$ cat config.mk
export PLATFORM = asap7
export DESIGN_NAME = seq_divider_flat
export DESIGN_NICKNAME = d
export VERILOG_FILES = /design/src/rtl/seq_divider_if.sv /design/src/rtl/seq_divider.sv /design/src/flat_wrapper.sv
export SDC_FILE = /design/constraint.sdc
export NUM_CORES = 1
export LEC_CHECK = 0
export CELL_PAD_IN_SITES_DETAIL_PLACEMENT = 0
export CELL_PAD_IN_SITES_GLOBAL_PLACEMENT = 1
export CORE_MARGIN = 1.5
export CORE_UTILIZATION = 52
export CORNER = BC
export DETAILED_ROUTE_END_ITERATION = 12
export DONT_BUFFER_PORTS = 1
export GPL_TIMING_DRIVEN = 0
export PLACE_DENSITY = 0.82
export REMOVE_ABC_BUFFERS = 1
export SLEW_MARGIN = 10
export SYNTH_ARGS = -nofsm -noshare
export SYNTH_HDL_FRONTEND = slang
export SYNTH_SLANG_ARGS = --single-unit
$ cat constraint.sdc
# times in ps, capacitances in fF
create_clock -name clk -period 300 [get_ports clk]
set_clock_uncertainty 20 [all_clocks]
set_input_delay 60 -clock clk [delete_from_list [all_inputs] [get_ports clk]]
set_output_delay 60 -clock clk [all_outputs]
set_load 0.5 [all_outputs]
$ cat src/rtl/seq_divider_if.sv
// seq_divider_if: start/operand/result bundle between a divider client and seq_divider.
interface seq_divider_if #(parameter int N = 8);
  logic start;
  logic [2*N-1:0] dividend;
  logic [N-1:0] divisor;
  logic busy;
  logic done;
  logic [2*N-1:0] quotient;
  logic [N-1:0] remainder;
  logic div_by_zero;
  modport master (
    output start, dividend, divisor,
    input busy, done, quotient, remainder, div_by_zero
  );
  modport slave (
    input start, dividend, divisor,
    output busy, done, quotient, remainder, div_by_zero
  );
endinterface

$ cat src/rtl/seq_divider.sv
// seq_divider: radix-2 restoring divider, 2N-bit dividend by N-bit divisor, one quotient bit per clock.
module seq_divider #(parameter int N = 8) (
  input logic clk,
  input logic rst,
  seq_divider_if.slave bus
);
  localparam int CW = $clog2(2*N);
  typedef enum logic [1:0] {IDLE, RUN, DONE} state_t;
  state_t state, state_nxt;
  logic [2*N-1:0] d, q, q_nxt;
  logic [N-1:0] v, r, r_nxt;
  logic [N:0] t;
  logic [CW-1:0] cnt;
  logic accept, zero, ge, last;
  logic [2*N-1:0] quotient;
  logic [N-1:0] remainder;
  logic div_by_zero;
  assign accept = bus.start && state != RUN;
  assign zero = bus.divisor == '0;
  assign last = state == RUN && cnt == '0;
  // R < V keeps the partial remainder within N bits, so only T needs the extra bit
  assign t = {r, d[2*N-1]};
  assign ge = t >= {1'b0, v};
  assign r_nxt = ge ? N'(t - {1'b0, v}) : t[N-1:0];
  assign q_nxt = {q[2*N-2:0], ge};
  assign bus.busy = state == RUN;
  assign bus.done = state == DONE;
  assign bus.quotient = quotient;
  assign bus.remainder = remainder;
  assign bus.div_by_zero = div_by_zero;
  always_comb begin
    state_nxt = IDLE;
    state_nxt = accept ? (zero ? DONE : RUN) : state == RUN ? (last ? DONE : RUN) : IDLE;
  end
  always_ff @(posedge clk or posedge rst) begin
    if (rst) state <= IDLE;
    else state <= state_nxt;
  end
  always_ff @(posedge clk or posedge rst) begin
    if (rst) begin
      d <= '0;
      v <= '0;
      r <= '0;
      q <= '0;
      cnt <= '0;
      quotient <= '0;
      remainder <= '0;
      div_by_zero <= 1'b0;
    end else if (accept) begin
      d <= bus.dividend;
      v <= bus.divisor;
      r <= '0;
      q <= '0;
      cnt <= CW'(2*N-1);
      if (zero) begin
        quotient <= '1;
        remainder <= bus.dividend[N-1:0];
        div_by_zero <= 1'b1;
      end
    end else if (state == RUN) begin
      d <= d << 1;
      r <= r_nxt;
      q <= q_nxt;
      cnt <= cnt - 1'b1;
      if (last) begin
        quotient <= q_nxt;
        remainder <= r_nxt;
        div_by_zero <= 1'b0;
      end
    end
  end
endmodule

$ cat src/flat_wrapper.sv
// flat-port wrapper written by rule: the top's interface ports become plain ports
module seq_divider_flat 
#(parameter int N = 8)
  (clk, rst, bus_start, bus_dividend, bus_divisor, bus_busy, bus_done, bus_quotient, bus_remainder, bus_div_by_zero);
  seq_divider_if #(.N(N)) bus_i ();
  input logic clk;
  input logic rst;
  input wire logic [$bits(bus_i.start)-1:0] bus_start;
  input wire logic [$bits(bus_i.dividend)-1:0] bus_dividend;
  input wire logic [$bits(bus_i.divisor)-1:0] bus_divisor;
  output wire logic [$bits(bus_i.busy)-1:0] bus_busy;
  output wire logic [$bits(bus_i.done)-1:0] bus_done;
  output wire logic [$bits(bus_i.quotient)-1:0] bus_quotient;
  output wire logic [$bits(bus_i.remainder)-1:0] bus_remainder;
  output wire logic [$bits(bus_i.div_by_zero)-1:0] bus_div_by_zero;
  assign bus_i.start = bus_start;
  assign bus_i.dividend = bus_dividend;
  assign bus_i.divisor = bus_divisor;
  assign bus_busy = bus_i.busy;
  assign bus_done = bus_i.done;
  assign bus_quotient = bus_i.quotient;
  assign bus_remainder = bus_i.remainder;
  assign bus_div_by_zero = bus_i.div_by_zero;
  seq_divider #(.N(N)) u_core (.clk(clk), .rst(rst), .bus(bus_i));
endmodule
==> results of run 1 <==
Yosys cell counts:
library cell | count | area (um^2)
OR5x1 | 2 | 0.2333
OAI21x1 | 18 | 2.100
AOI22x1 | 7 | 1.021
AND3x2 | 1 | 0.1021
AND2x2 | 17 | 1.487
AO21x2 | 1 | 0.1021
INVx1 | 48 | 2.100
AO21x1 | 14 | 1.225
AND3x1 | 22 | 1.925
AND4x2 | 1 | 0.1166
NAND3x1 | 1 | 0.1604
NOR2x1 | 3 | 0.2624
AO22x1 | 2 | 0.2624
NAND2x1 | 33 | 2.887
OA31x2 | 1 | 0.2187
OR3x4 | 1 | 0.1312
FAx1 | 1 | 0.2041
INVx2 | 1 | 0.05832
AO221x1 | 5 | 0.7290
OAI22x1 | 2 | 0.2916
NOR3x1 | 1 | 0.1604
AO32x1 | 4 | 0.4666
XOR2x2 | 3 | 0.4811
MAJx2 | 4 | 0.5249
OA22x2 | 2 | 0.2916
AOI221x1 | 3 | 0.6124
XNOR2x1 | 2 | 0.3499
BUFx2 | 22 | 1.604
XNOR2x2 | 9 | 1.443
OR4x1 | 2 | 0.2041
TIEHIx1 | 1 | 0.04374
OR3x1 | 22 | 1.925
AO211x2 | 1 | 0.2333
AOI21x1 | 33 | 3.849
BUFx6f | 2 | 0.2916
OA211x2 | 24 | 2.799
DFFASRHQNx1 | 78 | 29.57
OR2x2 | 7 | 0.6124
OA21x2 | 17 | 1.735
power by group through the flow:
stage	Sequential [mW]	Combinational [mW]	Clock, mW
after global placement	0.877	1.32	0
after floorplan	0.854	1.19	0
final	0.863	1.34	0.224
after global routing	0.878	1.41	0.237
after detailed placement	0.876	1.33	0
after CTS	0.867	1.33	0.226
routing by layer:
layer,track usage [%],vias up
M3,14.25,315
M6,0,0
M2,20.21,2450
M1,-,1542
M7,0,-
M4,2.853,40
M5,2.742,0
state kept, by name (all words and copies together) (netlist names):
name                    count
u_core.bus.quotient        16
u_core.d                   16
u_core.q                   15
u_core.bus.remainder        8
u_core.r                    8
u_core.v                    8
u_core.cnt                  4
u_core.state                2
u_core.bus.div_by_zero      1
per-stage QoR:
step | TNS [ps] | std cells | area, um^2 | hold WS, ps | total power [mW]
2_1_floorplan | -7190 | 471 | 64.28 | 17.17 | 2.046
3_3_place_gp | -12338 | 551 | 66.62 | 17.89 | 2.194
3_5_place_dp | -12435 | 553 | 67.27 | 18.38 | 2.206
4_1_cts | 0 | 586 | 70.49 | 0.2141 | 2.424
5_1_grt | 0 | 591 | 70.98 | 0.5886 | 2.526
6_report | 0 | 591 | 70.98 | 1.335 | 2.432
worst min-delay path by stage:
| stage | cells after the start | slack [ps] | endpoint |
|---|---|---|---|
| 2_1_floorplan | 1 | 17 | u_core.d[6]$_DFFE_PP0P_ |
| 3_3_place_gp | 1 | 18 | u_core.d[4]$_DFFE_PP0P_ |
| 3_5_place_dp | 1 | 18 | u_core.d[5]$_DFFE_PP0P_ |
| 4_1_cts | 2 | 0.2 | u_core.q[5]$_DFFE_PP0P_ |
| 5_1_grt | 2 | 0.6 | u_core.bus.remainder[3]$_DFFE_PP0P_ |
| 6_report | 2 | 1 | u_core.r[5]$_DFFE_PP0P_ |
area by class of cell:
cell class | count | area (um^2) | area share, %
Clock inverter | 4 | 0.2916 | 0.4108
Multi-Input combinational cell | 270 | 29.80 | 41.99
Timing Repair Buffer | 21 | 2.216 | 3.122
Inverter | 49 | 2.289 | 3.225
Sequential cell | 78 | 29.57 | 41.66
Clock buffer | 11 | 1.064 | 1.500
Tap cell | 80 | 2.333 | 3.287
Tie cell | 78 | 3.412 | 4.807
worst max-delay path, stage by stage (launching register included):
cell and delay, ps:
DFFASRHQNx1 60, XNOR2x1 27, AND3x2 28, AND4x2 31, NOR3x1 34, OA211x2 44
AO32x1 24, AO21x2 18
cells by family after synthesis:
family	share of synthesized area [%]
buf+inv	6.453
flops	47.08
xor+xnor	3.621
simple gates	16.25
fa+ha+maj	1.161
compound gates	25.37
other cells	0.06964
what timing repair did:
| item | in CTS | in global routing |
|---|---|---|
| endpoints found under the setup margin | 65 | 10 |
| resized for setup | 11 | 2 |
| hold buffers | 10 | 0 |
| hold endpoints to repair | 25 | 0 |
| setup buffers | 5 | 4 |
| gates cloned | 3 | 1 |
| pin swaps | 3 | 3 |
==> results_dict.tcl, run 1 <==
set metrics [dict create \
    fin_crit_sh_pct 97.00 \
    switching_share_pct 40.89 \
    final_cell_mix "DFFASRHQNx1 (78), TIEHIx1 (78), INVx1 (45)" \
    rsz0062_at_grt "false" \
    root_buffer "BUFx4" \
    start_util_pct 53.05 \
    overflow 0 \
    slew_headroom_pct 48.69 \
    clockPowerShare_pct 9.2 \
    drive_gt1_share_pct 26.22 \
    startpoint_type "register" \
    drt_iter0_markers 136 \
    drc 0 \
    numClockSinks 78 \
    dp_hpwl_um 848.6 \
    area_growth_pct 13.00 \
    combPwrFrac_pct 55.3 \
    clock_latency_ps 48 \
    num_vias 4347 \
    drt_wl_total_um 1283 \
    dieArea_um2 195.7 \
    final_util_pct 59.95 \
    fillers 658 \
    crit_start "u_core.v[5]$_DFFE_PP0P_" \
    power.internal_mw 1.438 \
    powerDensity_nw_per_um2 34270 \
    crit_required_ps 324 \
    ys_seq_area_share_pct 47.08 \
    finalWorstSetupSlack_ps 9.004 \
    peakVddDrop_uv 15570 \
    tritoncts "built" \
    reg2reg_depth 7 \
    switchingPower_mw 0.9946 \
    period_minus_slack_ps 291.0 \
    worstPathArrival_ps 315 \
    endpoint "u_core.r[5]$_DFFE_PP0P_" \
    route.top_layer_used "M5" \
    antenna_cells 0 \
    grt_max_degree 49 \
    die_w_um 13.99 \
    port_buffers 0 \
    finalSetupViolations 0 \
    antenna_left 0 \
    wl_per_cell_um 2.171 \
    syn_inst 418 \
    crit_path_end_kind "register" \
    max_clock_freq_mhz 3436 \
    p_leak_nw 34.89 \
    route.m3.wl_um 569 \
    io_pins 54 \
    drt-vias-per-instance 7.355 \
    reg2reg_to "u_core.r[5]$_DFFE_PP0P_" \
    ys_ff_latch 78 \
    first_pass_iters 4 \
    synth_warnings 1 \
    cts_made_buffers 9 \
    clkTransAtPathRegs_ps 19 \
    hold_class "primary input to async pin" \
    worstSetupPathType "register to register" \
    row_count 40 \
    worstMarginPinSlew_ps 164.2 \
    cap_viol_max_count 0 \
    grt_first_pass_wirelength_um 2044 \
    grt_use_total_pct 8.083 \
    rrSetupSlack_ps 9 \
    wl_m2_um 497 \
    ys_types 39 \
    coreArea_um2 118.4 \
    clock_path_buffers 2 \
    grt_pass1_vias 4003 \
    place_congestion 0.5579 \
    hold_viol 0 \
    syn_area_um2 62.81 \
    fin_nets 535 \
    fp.dieH_um 13.99 \
    status "complete, no violations" \
    htree_levels 3 \
    r2r_start "u_core.v[5]$_DFFE_PP0P_" \
    slew_violations 0 \
    wl_m4_um 172 \
    seqPwrFrac_pct 35.5 \
    preCtsSetupSlack_ps -342.4 \
    syn_avg_cell_area_um2 0.1503 \
    path_max_fanout 11 \
]
Note: power is estimated with default switching activity, not from simulation.
==> run 2: changes to the inputs <==
Settings changed: RECOVER_POWER from default to 25.
==> results_dict.tcl, run 2 (synthesis results as in run 1) <==
set metrics [dict create \
    status "complete, no violations" \
    final_cell_mix "DFFASRHQNx1 (78), TIEHIx1 (78), INVx1 (46)" \
    wl_per_cell_um 2.166 \
    place_congestion 0.5579 \
    drt_iter0_markers 104 \
    dp_cells 553 \
    antenna_left 0 \
    worstMarginPinSlew_ps 164.3 \
    dpl-instance-area_um2 67.27 \
    max_clock_freq_mhz 3437 \
    clkTransAtPathRegs_ps 18 \
    crit_start "u_core.v[5]$_DFFE_PP0P_" \
    rsz0062_at_grt "false" \
    htree_levels 3 \
    port_buffers 0 \
    start_util_pct 53.05 \
    slew_headroom_pct 48.65 \
    clock_latency_ps 48 \
    grt_use_total_pct 8.083 \
    io_pins 54 \
    p_leak_nw 34.31 \
    grt_max_degree 49 \
    grt_pass1_vias 4003 \
    overflow 0 \
    fin_nets 535 \
    m3_usage_pct 14.25 \
    worstSetupPathType "register to register" \
    period_minus_slack_ps 291.0 \
    antenna_cells 0 \
    final_util_pct 59.52 \
    reg_top3 "u_core.bus.quotient x16, u_core.d x16, u_core.q x15" \
    powerDensity_nw_per_um2 34470 \
    path_max_fanout 11 \
    die_w_um 13.99 \
    groute.layer.m4.usage_pct 2.853 \
    worstPathArrival_ps 314 \
    min_from "bus_dividend[3]" \
    row_count 40 \
    final_cells 591 \
    first_pass_iters 4 \
    coreArea_um2 118.4 \
    peakVddDrop_uv 15550 \
    fin_crit_sh_pct 96.99 \
    num_vias 4353 \
    root_buffer "BUFx4" \
    dp_hpwl_um 848.6 \
    tritoncts "built" \
    dieArea_um2 195.7 \
    hold_class "primary input to register" \
    cap_viol_max_count 0 \
    finalSetupViolations 0 \
    drt-vias-per-instance 7.365 \
    fp.dieH_um 13.99 \
    top_usage_layer "M2" \
    crit_required_ps 323 \
    area_growth_pct 12.19 \
    grt_first_pass_wirelength_um 2044 \
    final_area_um2 70.47 \
    cts_made_buffers 9 \
    r2r_start "u_core.v[5]$_DFFE_PP0P_" \
    drt_wl_total_um 1280 \
    hold_viol 0 \
    startpoint_type "register" \
    drive_gt1_share_pct 26.03 \
    numClockSinks 78 \
    m2_usage_pct 20.21 \
    slew_violations 0 \
    crit_path_end_kind "register" \
    clock_path_buffers 2 \
    drc 0 \
]
run 2: changes by cell type in the layout (fill, tap and decap cells not counted):
| cell | change |
|---|---|
| BUFx2 | +2 |
| INVx2 | -1 |
| BUFx16f | -2 |
| INVx1 | +1 |
run 2: metal layers:
layer	part of all wire, %	wire (um)	up-vias
M5	3.4	43	0
M6	0	0	0
M3	44	565	303
M2	40	508	2468
M7	0	0	-
M1	-	-	1542
M4	13	162	40
run 2: worst max-delay path: stages (launching register included):
cell and delay, ps:
DFFASRHQNx1 60, XNOR2x1 27, AND3x2 28, AND4x2 31, NOR3x1 34, OA211x2 44, AO32x1 24, AO21x2 18
run 2: cell type report:
cell class | count | area, um^2
fill | 660 | 47.92
multi-input combinational | 270 | 29.80
sequential | 78 | 29.57
tie | 78 | 3.412
tap | 80 | 2.333
inverter | 49 | 2.274
timing repair buffer | 21 | 1.720
clock buffer | 11 | 1.064
clock inverter | 4 | 0.2916
run 2: through the flow:
| step | power (mW) | hold WS [ps] | worst slack (ps) | TNS, ps |
|---|---|---|---|---|
| final | 2.429 | 2.763 | 9.037 | 0 |
| after global routing | 2.524 | 0.5886 | 1.958 | 0 |
| after CTS | 2.424 | 0.2141 | 0.2578 | 0 |
| after detailed placement | 2.206 | 18.38 | -342.4 | -12435 |
| after global placement | 2.194 | 17.89 | -342.1 | -12338 |
| after floorplan | 2.046 | 17.17 | -237.7 | -7190 |
run 2: timing repair:
action	CTS	global route
resized for setup	11	2
setup endpoints to repair	65	10
setup buffers	5	4
pin swaps	3	3
hold buffers	10	0
gates cloned	3	1
hold endpoints to repair	25	0
run 2: final timing paths:
path / to / slack [ps] / cells after the start
min: u_core.bus.remainder[3]$_DFFE_PP0P_ / 3 / 2
min reg2reg: u_core.d[3]$_DFFE_PP0P_ / 17 / 1
max: u_core.r[5]$_DFFE_PP0P_ / 9 / 7
max in group asynchronous: u_core.cnt[1]$_DFFE_PP0P_ / 88 / 4
min in group asynchronous: u_core.r[5]$_DFFE_PP0P_ / 12 / 2
max reg2reg: u_core.r[5]$_DFFE_PP0P_ / 9 / 7
run 2: report_power, final:
group / total (mW) / leakage [nW] / switching, mW / internal, mW
logic: 1.34 / 24.1 / 0.669 / 0.673
clock network: 0.223 / 0.968 / 0.136 / 0.0871
registers: 0.864 / 9.24 / 0.189 / 0.675
==> run 3: changes to the inputs <==
Settings changed: PLACE_DENSITY 0.82 to default, PLACE_DENSITY_LB_ADDON from default to 0.1, TNS_END_PERCENT from default to 10.
==> results_dict.tcl, run 3 (synthesis results as in run 1) <==
set metrics [dict create \
    route.m3.wl_um 598 \
    overflow 0 \
    preCtsSetupSlack_ps -350.9 \
    clock_path_buffers 2 \
    fin_crit_sh_pct 98.37 \
    final_area_um2 71.27 \
    finalWorstSetupSlack_ps 4.897 \
    status "complete, no violations" \
    reg_top3 "u_core.bus.quotient x16, u_core.d x16, u_core.q x15" \
    htree_levels 3 \
    p_leak_nw 34.97 \
    die_w_um 13.99 \
    clock_latency_ps 48 \
    drt-vias-per-instance 7.290 \
    fp.dieH_um 13.99 \
    report.power.total_mw 2.490 \
    grt_first_pass_wirelength_um 2050 \
    dieArea_um2 195.7 \
    antenna_left 0 \
    fin_nets 537 \
    cts_made_buffers 9 \
    num_vias 4330 \
    start_util_pct 53.05 \
    wl_per_cell_um 2.241 \
    grt_use_total_pct 8.348 \
    row_count 40 \
    tritoncts "built" \
    first_pass_iters 3 \
    worstPathArrival_ps 310 \
    path_max_fanout 39 \
    hold_class "primary input to register" \
    rsz0062_at_grt "false" \
    wl_m2_um 526 \
    crit_required_ps 315 \
    grt_max_degree 40 \
    port_buffers 0 \
    final_cell_mix "DFFASRHQNx1 (78), TIEHIx1 (78), INVx1 (47)" \
    dp_hpwl_um 860.8 \
    critPathMaxStageDelay_ps 45 \
    root_buffer "BUFx4" \
    cap_viol_max_count 0 \
    antenna_cells 0 \
    route.top_layer_used "M5" \
    dpl-instance-area_um2 67.27 \
    crit_path_end_kind "register" \
    powerDensity_nw_per_um2 34940 \
    slew_headroom_pct 34.39 \
    finalSetupViolations 0 \
    max_clock_freq_mhz 3389 \
    slew_violations 0 \
    coreArea_um2 118.4 \
    final_util_pct 60.20 \
    startpoint_type "register" \
    crit_chain "INVx1 > NAND2x2 > INVx6 > AND3x4 > NOR2x2 > BUFx3 > BUFx3 > AO221x1" \
    drive_gt1_share_pct 26.26 \
    place_congestion 0.5433 \
    numClockSinks 78 \
    drt_wl_total_um 1331 \
    grt_pass1_vias 3871 \
    hold_viol 0 \
    clkTransAtPathRegs_ps 18 \
    worstMarginPinSlew_ps 210.0 \
    crit_slowest_cell "AND3x4" \
    worstSetupPathType "register to register" \
    cpMostUsedCell "BUFx3" \
    area_growth_pct 13.46 \
    drc 0 \
    fillers 672 \
    period_minus_slack_ps 295.1 \
    peakVddDrop_uv 16950 \
    drt_iter0_markers 109 \
    io_pins 54 \
    wl_m4_um 163 \
    seqCellArea_um2 29.57 \
    multi_input_area_um2 29.80 \
]
-- run 3: cell type report --
cell class	instances	area share, %
sequential	78	41.49
clock inverter	4	0.4705
inverter	49	3.130
timing repair buffer	23	2.987
clock buffer	12	2.046
tap	80	3.273
multi-input combinational	270	41.82
tie	78	4.787
-- run 3: where the power goes --
group / leakage, nW / switching (mW) / internal, mW / total (mW)
combinational: 24.3 / 0.672 / 0.680 / 1.35
clock: 1.43 / 0.144 / 0.129 / 0.273
sequential: 9.24 / 0.190 / 0.675 / 0.865
-- run 3: stage by stage --
stage / hold WS (ps) / std cells / setup TNS [ps]
3_5_place_dp: 18.00 / 553 / -12711
5_1_grt: 0.1734 / 594 / 0
6_report: 3.003 / 594 / 0
2_1_floorplan: 17.17 / 471 / -7190
3_3_place_gp: 17.64 / 551 / -12582
4_1_cts: 0.2272 / 591 / 0
-- run 3: final timing paths --
path,start,end,slack (ps),cells after the start
max,u_core.state[0]$_DFF_PP0_,u_core.bus.remainder[3]$_DFFE_PP0P_,5,8
min,bus_start,u_core.d[15]$_DFFE_PP0P_,3,2
max reg2reg,u_core.state[0]$_DFF_PP0_,u_core.bus.remainder[3]$_DFFE_PP0P_,5,8
min reg2reg,u_core.q[7]$_DFFE_PP0P_,u_core.q[8]$_DFFE_PP0P_,17,1
max in group asynchronous,rst,u_core.q[6]$_DFFE_PP0P_,96,3
min in group asynchronous,rst,u_core.bus.remainder[4]$_DFFE_PP0P_,31,1
-- run 3: layer usage --
layer  vias up  GRT usage [%]
M1        1547              -
M2        2501          19.92
M3         245          14.79
M4          37          4.390
M5           0          2.285
M6           0              0
M7           -              0
-- run 3: what timing repair did --
action | 4_1_cts | 5_1_grt
gates resized for setup | 11 | 0
setup buffers | 8 | 2
hold buffers | 10 | 1
cloned | 4 | 0
endpoints found under the hold margin | 25 | 1
setup endpoints to repair | 65 | 1
pin swaps | 4 | 0
-- run 3: critical path, delay by kind of cell (launching register included) --
| kind | cells | cell delay [ps] |
|---|---|---|
| buffers and inverters | 4 | 93 |
| AND/OR/NAND/NOR | 3 | 88 |
| flip-flops | 1 | 41 |
| AO/OA/AOI/OAI | 1 | 22 |
